===== src/rtl/mac_pkg.sv =====
// Shared MAC configuration: default widths and the width formulas used by
// the bit adder and by the shift accumulator.
package mac_pkg;

   // Default configuration of the parallel-MAC datapath
   localparam int M_DEF  = 16;  // lanes summed by the adder
   localparam int PA_DEF = 8;   // activation width
   localparam int PW_DEF = 4;   // weight-slice width / shift per slice
   localparam int N_DEF  = 2;   // slices per result

   // Width of one adder partial sum: Pa*Pw product grown by log2(M) lanes
   function automatic int sum_width(input int m, input int pa, input int pw);
      return pa + pw + $clog2(m);
   endfunction

   // Accumulator width: partial sum shifted by Pw for every later slice,
   // plus one guard bit so the full shift-and-add never overflows
   function automatic int acc_width(input int sw, input int pw, input int n);
      return sw + pw * (n - 1) + 1;
   endfunction

   // Slice counter width; a single-slice build still needs one bit
   function automatic int cnt_width(input int n);
      return (n > 1) ? $clog2(n) : 1;
   endfunction

endpackage


===== src/rtl/skid_out_reg.sv =====
// Output result register with valid/ready handshake. Holds its data while
// valid && !ready; a new load may coincide with a downstream accept so
// results stream with no bubble. Shared by the MAC result stages.
module skid_out_reg #(
   parameter int W = 8
) (
   input  logic         clk,
   input  logic         rst,
   input  logic         load,
   input  logic [W-1:0] load_data,
   output logic [W-1:0] data,
   output logic         valid,
   input  logic         ready,
   output logic         stall
);

   // Upstream must not load while a result is waiting on a busy consumer
   assign stall = valid && !ready;

   // Result register: load wins over drain, drain clears valid, otherwise hold
   always_ff @(posedge clk) begin
      if (rst) begin
         data  <= '0;
         valid <= 1'b0;
      end else if (load) begin
         data  <= load_data;
         valid <= 1'b1;
      end else if (valid && ready) begin
         valid <= 1'b0;
      end
   end

endmodule


===== src/rtl/shift_accumulator.sv =====
// Shift-and-add combiner for the parallel-MAC adder output. Receives N
// partial sums MSB slice first and emits one AW-bit dot-product result.
// Build option: SIGNED_MSB_EN gives the MSB slice two's-complement weight.
module shift_accumulator
   import mac_pkg::*;
#(
   parameter  int M  = M_DEF,
   parameter  int Pa = PA_DEF,
   parameter  int Pw = PW_DEF,
   parameter  int N  = N_DEF,
   localparam int SW = sum_width(M, Pa, Pw),
   localparam int AW = acc_width(SW, Pw, N)
) (
   input  logic          clk,
   input  logic          rst,
   input  logic          flush,
   input  logic [SW-1:0] in_sum,
   input  logic          in_valid,
   output logic          in_ready,
   output logic [AW-1:0] out_result,
   output logic          out_valid,
   input  logic          out_ready
);

   localparam int CW = cnt_width(N);

   logic [AW-1:0] acc;
   logic [AW-1:0] acc_next;
   logic [AW-1:0] sum_ext;
   logic [CW-1:0] cnt;
   logic          first;
   logic          last;
   logic          accept;
   logic          stall;

   assign sum_ext = AW'(in_sum);
   assign first   = (cnt == '0);
   assign last    = (cnt == CW'(N - 1));

   // Intermediate slices always go in; only the closing slice can collide
   // with a result still waiting downstream. Flush drops the beat.
   assign in_ready = !flush && !(last && stall);
   assign accept   = in_valid && in_ready;

   // Next accumulator value: the MSB slice seeds acc, later slices shift-add
   always_comb begin
      acc_next = (acc << Pw) + sum_ext;
      if (first) begin
`ifdef SIGNED_MSB_EN
         acc_next = '0 - sum_ext;
`else
         acc_next = sum_ext;
`endif
      end
   end

   // Slice counter and partial accumulator; flush abandons the partial result
   always_ff @(posedge clk) begin
      if (rst) begin
         acc <= '0;
         cnt <= '0;
      end else if (flush) begin
         acc <= '0;
         cnt <= '0;
      end else if (accept) begin
         acc <= acc_next;
         cnt <= last ? '0 : cnt + CW'(1);
      end
   end

   // The final shift-add feeds the output register directly, so the result
   // appears one cycle after the last slice is taken
   skid_out_reg #(
      .W (AW)
   ) u_out (
      .clk       (clk),
      .rst       (rst),
      .load      (accept && last),
      .load_data (acc_next),
      .data      (out_result),
      .valid     (out_valid),
      .ready     (out_ready),
      .stall     (stall)
   );

endmodule


===== config.mk =====
export PLATFORM = ihp-sg13g2
export DESIGN_NAME = shift_accumulator
export DESIGN_NICKNAME = d
export VERILOG_FILES = /design/src/rtl/mac_pkg.sv /design/src/rtl/skid_out_reg.sv /design/src/rtl/shift_accumulator.sv
export SDC_FILE = /design/constraint.sdc
export NUM_CORES = 1
export LEC_CHECK = 0
export BUFFER_PORTS_ARGS = -buffer_cell sg13g2_buf_2
export CORE_MARGIN = 17
export CORE_UTILIZATION = 52
export CTS_CLUSTER_DIAMETER = 100
export DETAILED_ROUTE_END_ITERATION = 10
export GPL_ROUTABILITY_DRIVEN = 0
export HOLD_SLACK_MARGIN = 0.06
export PLACE_DENSITY_LB_ADDON = 0.15
export SLEW_MARGIN = 15
export SYNTH_ARGS = -nofsm -noshare
export SYNTH_HDL_FRONTEND = slang
export SYNTH_HIERARCHICAL = 1
export SYNTH_SLANG_ARGS = --single-unit

===== constraint.sdc =====
create_clock -name clk -period 1.6 [get_ports clk]
set_input_delay 0.08 -clock clk [delete_from_list [all_inputs] [get_ports clk]]
set_output_delay 0.08 -clock clk [all_outputs]
set_load 0.01 [all_outputs]

==> impl_metrics.toml, run 1 <==
[synthesis]
synth_cell_type_count = 32
syn_area_sq_um = 4900
synthCells = 328
synthFlopType = "dfrbpq_1"
yosys_warnings = 4
synth_seq_cells = 40
seq_area_frac_synth_pct = 40.0
synth_area_per_cell_sq_um = 14.9

[timing]
finalMaxSlewViolations = 0
finalClockSkew_ns = 0.00391
period_needed_ns = 1.69
final_hold_viol_count = 0
grt_setup_unrepaired = "yes"
drv_fanout = 0
setup_viol = 8
worst_pin_slew_ns = 0.368
period_share_pct = 106
max_freq_mhz = 591
relSlewSlack_pct = 85.3
setup_ws_ns = -0.0934
fin_hold_ws_ns = 0.0750

[final_layout]
nFillCells = 500
finalInstanceArea_sq_um = 6140
utilization_pct = 67.3
area_growth_syn_to_layout_pct = 25.3
final_cell_mix = "buf_1 (70), buf_2 (54), nand2_1 (48), tiehi (40), dfrbpq_1 (35)"
num-nets-final = 506
antenna_cells = 0
drive_gt1_share_pct = 19.6
layout_commonest_cell = "buf_1"

[grt]
grt_overflow = 0
grt.total_usage_pct = 8.06
antenna_found_initial = 0
grt_pass1_vias = 2646
grt_max_degree = 9
grt_pass1_wl_mm = 15.9

[setup_path]
path_buf_inv = 0
startpoint_type = "flip-flop"
crit_family = "simple AND/OR/NAND/NOR gates"
path_class = "flip-flop to flip-flop"
critical_path.slowest_cell = "or4_1"
critPathRequiredTime_ns = 1.70
crit_chain = "xnor2_1, or4_1, a221oi_1, or4_1, a221oi_1, or4_1, nor3_2, nand4_1, nand2b_1, nand2_1, a21oi_2"
end_kind = "flip-flop"
reg2reg_from = "acc[8]"
arrival_ns = 1.80
cpPeakStageDelay_ns = 0.26
cp_common_cell = "or4_1"
crit_start = "acc[8]"
worstPathMaxFanout = 3

[floorplan]
rows = 25
fp.dieH_microns = 131
core_area_sq_um = 9120
initial_utilization_pct = 53.7
die_w_microns = 131
taps = 0
io_pins = 44
die_area_sq_um = 17200

[placed_design]
placed_area_sq_um = 5780
portBuffers = 43
place_hpwl_mm = 7.54

[clock_tree]
cts_sinks = 40
cts_max_level = 3
clock_latency_ns = 0.22
cts_buffer_depth = 2
cts_root_buf = "buf_4"
clk_pin_slew_ns = 0.05
cts_made_buffers = 9
cts_tree = "built"

[routing]
num_vias = 2586
top_layer = "Metal5"
wl_mm = 9.50
drc = 0
drt-metal2-wl_mm = 5.44
drt-wirelength-per-cell_microns = 19.4
firstDrtPassIters = 4
route.metal4.wl_microns = 336
drt_iter0_markers = 192
route.antenna.remaining_nets = 0
wl_metal3_mm = 3.69
routed_via_density = 5.29

[pwr]
p_total_mw = 2.08
ir_drop_v = 0.00357
cellPowerDensity_nw_per_um2 = 339
p_leak_nw = 209

[run_status]
run_status = "finished with violations"
violations = "setup timing"

[hold_path]
hold_start = "in_valid"
holdCritPathClass = "primary input to flip-flop"

[job]
cap_violations = 0
[sequential cells by signal, indices dropped and copies added, names as in the netlist]
name         count
cnt              1
u_out/data      21
acc             17
u_out/valid      1
[cells by family (layout without fill, tap and decap cells)]
kind of cell / after synthesis / after routing / synth area share (%)
compound gates: 74 / 74 / 17.2
xor+xnor: 25 / 25 / 7.41
simple gates: 156 / 156 / 27.0
buf+inv: 31 / 154 / 8.07
other cells: 2 / 40 / 0.296
flops: 40 / 40 / 40.0
[path summary, 6_finish.rpt]
kind / end / slack [ns] / depth (start not counted)
setup / recovery: u_out/data[20] / -0.09 / 11
hold / removal: cnt / 0.07 / 3
setup reg to reg: u_out/data[20] / -0.09 / 11
hold reg to reg: u_out/data[18] / 0.31 / 2
[routing by layer]
metal / GRT usage [%] / vias to the layer above
Metal1: - / 1413
Metal2: 22.4 / 1098
Metal3: 11.2 / 72
Metal4: 0.137 / 3
Metal5: 0 / -
[synthesized netlist by cell type (3+ instances only)]
cell type	number	area, sq um
and2_1	8	72.6
buf_8	4	94.3
nor2_1	31	225
xnor2_1	20	290
buf_1	5	36.3
nand3_1	7	63.5
inv_1	15	81.6
nand2b_1	25	227
buf_16	3	136
a21o_1	3	38.1
nor4_1	3	32.7
a21oi_1	18	163
o21ai_1	21	191
nand2_1	48	348
a221oi_1	8	116
or2_1	9	81.6
a21oi_2	18	261
dfrbpq_1	40	1960
nor3_1	13	118
or4_1	4	58.1
xor2_1	5	72.6
a22oi_1	4	43.4
[final cells by class]
type	count	area (sq um)	area share (%)
clock buffers	15	174	2.84
inverters	15	81.6	1.33
multi-input cells	255	2570	41.9
flip-flops and latches	40	1970	32.1
tie cells	40	290	4.73
repair buffers	124	1050	17.1
[metrics by stage]
| step | setup TNS [ns] | worst slack, ns | cells |
|---|---|---|---|
| after floorplan | -0.0539 | -0.0254 | 366 |
| after global placement | -0.250 | -0.0639 | 463 |
| after detailed placement | -0.578 | -0.0944 | 463 |
| after CTS | -0.206 | -0.0759 | 487 |
| after global routing | -2.09 | -0.231 | 489 |
| final | -0.323 | -0.0934 | 489 |
[worst reg2reg max path: stages (launching register included)]
cell      delay, ns
dfrbpq_2       0.19
xnor2_1        0.13
or4_1          0.22
a221oi_1       0.10
or4_1          0.14
a221oi_1       0.09
or4_1          0.26
nor3_2         0.12
nand4_1        0.13
nand2b_1       0.06
nand2_1        0.07
a21oi_2        0.06
[repair_timing]
| action | 4_1_cts | 5_1_grt |
|---|---|---|
| resized for setup | 6 | 7 |
| setup buffers | 4 | 4 |
| endpoints found under the setup margin | 10 | 20 |
| endpoints found under the hold margin | 9 | 0 |
| hold buffers | 5 | 0 |
| pin swaps | 15 | 19 |
[power breakdown]
| part | total (mW) | switching, mW | internal [mW] |
|---|---|---|---|
| clock network | 0.486 | 0.237 | 0.248 |
| registers | 1.38 | 0.00965 | 1.37 |
| logic | 0.214 | 0.124 | 0.0900 |
Power figures use the tool's default switching activity.
==> run 2: changes to the inputs <==
Settings changed: CAP_MARGIN set to 20, SKIP_CTS_REPAIR_TIMING set to 1.
==> impl_metrics.toml, run 2 (synthesis results as in run 1) <==
[run_status]
run_status = "finished with violations"
violations = "setup timing"

[setup_path]
path_class = "flip-flop to flip-flop"
critPathRequiredTime_ns = 1.70
arrival_ns = 1.79
reg2reg_from = "acc[8]"
end_kind = "flip-flop"
worstPathMaxFanout = 3
startpoint_type = "flip-flop"
crit_start = "acc[8]"

[floorplan]
core_area_sq_um = 9120
initial_utilization_pct = 53.7
die_area_sq_um = 17200
fp.dieH_microns = 131
io_pins = 44
taps = 0
rows = 25
die_w_microns = 131

[routing]
wl_mm = 9.58
drc = 0
route.antenna.remaining_nets = 0
drt_iter0_markers = 223
routed_via_density = 5.28
drt-wirelength-per-cell_microns = 19.6
firstDrtPassIters = 4
num_vias = 2578

[placed_design]
portBuffers = 43
place_hpwl_mm = 7.54

[timing]
max_freq_mhz = 592
relSlewSlack_pct = 85.4
fin_hold_ws_ns = 0.0735
setup_ws_ns = -0.0901
period_needed_ns = 1.69
finalMaxSlewViolations = 0
drv_fanout = 0
setup_viol = 8
period_share_pct = 106
grt_setup_unrepaired = "yes"
finalClockSkew_ns = 0.00750
worst_pin_slew_ns = 0.365
final_hold_viol_count = 0

[pwr]
p_leak_nw = 209
ir_drop_v = 0.00442
cellPowerDensity_nw_per_um2 = 341

[hold_path]
hold_start = "out_ready"
holdCritPathClass = "primary input to flip-flop"

[grt]
grt_max_degree = 9
grt_pass1_vias = 2606
grt.total_usage_pct = 7.80
grt_pass1_wl_mm = 15.5
antenna_found_initial = 0
grt_overflow = 0

[clock_tree]
cts_root_buf = "buf_4"
cts_sinks = 40
clock_latency_ns = 0.23
cts_max_level = 3
cts_tree = "built"
clk_pin_slew_ns = 0.04
cts_made_buffers = 9
cts_buffer_depth = 2

[final_layout]
top_register = "u_out/data"
drive_gt1_share_pct = 20.1
area_growth_syn_to_layout_pct = 25.1
reg.largest.list = "u_out/data x21, acc x17"
final_cell_mix = "buf_1 (71), buf_2 (54), nand2_1 (46), tiehi (40), dfrbpq_1 (36)"
antenna_cells = 0
num-nets-final = 505
utilization_pct = 67.2
layout_commonest_cell = "buf_1"
largest_reg_flops = 21

[job]
cap_violations = 0
## run 2: cell count changes in the layout (fill, tap and decap cells not counted), sizes merged
cell	before	now
dlygate4sd3	5	4
## run 2: metrics by stage
stage	std cells	setup TNS [ns]	setup slack, ns	total power [mW]	cell area (sq um)
finish	488	-0.399	-0.0901	2.09	6130
CTS	478	-0.722	-0.109	2.08	5950
global route	488	-2.35	-0.228	2.16	6130
detailed placement	463	-0.578	-0.0944	1.60	5780
global placement	463	-0.250	-0.0639	1.59	5780
floorplan	366	-0.0539	-0.0254	1.52	5180
## run 2: area by class of cell
| type | count | area [sq um] |
|---|---|---|
| fill | 499 | 2990 |
| multi-input combinational | 255 | 2590 |
| sequential | 40 | 1970 |
| timing repair buffer | 123 | 1030 |
| tie | 40 | 290 |
| clock buffer | 15 | 174 |
| inverter | 15 | 81.6 |
## run 2: metal layers
layer	global-route usage [%]	routed length, microns
Metal5	0	0
Metal3	11.1	3760
Metal2	21.3	5530
Metal4	0.110	290
## run 2: critical path, cell delays in order (launching register included)
cell	delay [ns]
dfrbpq_2	0.19
xnor2_1	0.14
or4_1	0.23
a221oi_1	0.10
or4_1	0.14
a221oi_1	0.09
or4_1	0.25
nor3_2	0.12
nand4_1	0.12
nand2b_1	0.06
nand2_1	0.07
a21oi_2	0.06
## run 2: power breakdown
part / switching [mW] / internal (mW) / total [mW]
clock: 0.245 / 0.249 / 0.494
combinational: 0.125 / 0.0887 / 0.214
sequential: 0.00968 / 1.37 / 1.38
total: 0.380 / 1.71 / 2.09
## run 2: final timing paths
kind                    endpoint  slack [ns]  cells after the start
setup / recovery  u_out/data[20]       -0.09                     11
hold / removal       u_out/valid        0.07                      3
setup reg to reg  u_out/data[20]       -0.09                     11
hold reg to reg   u_out/data[17]        0.31                      2
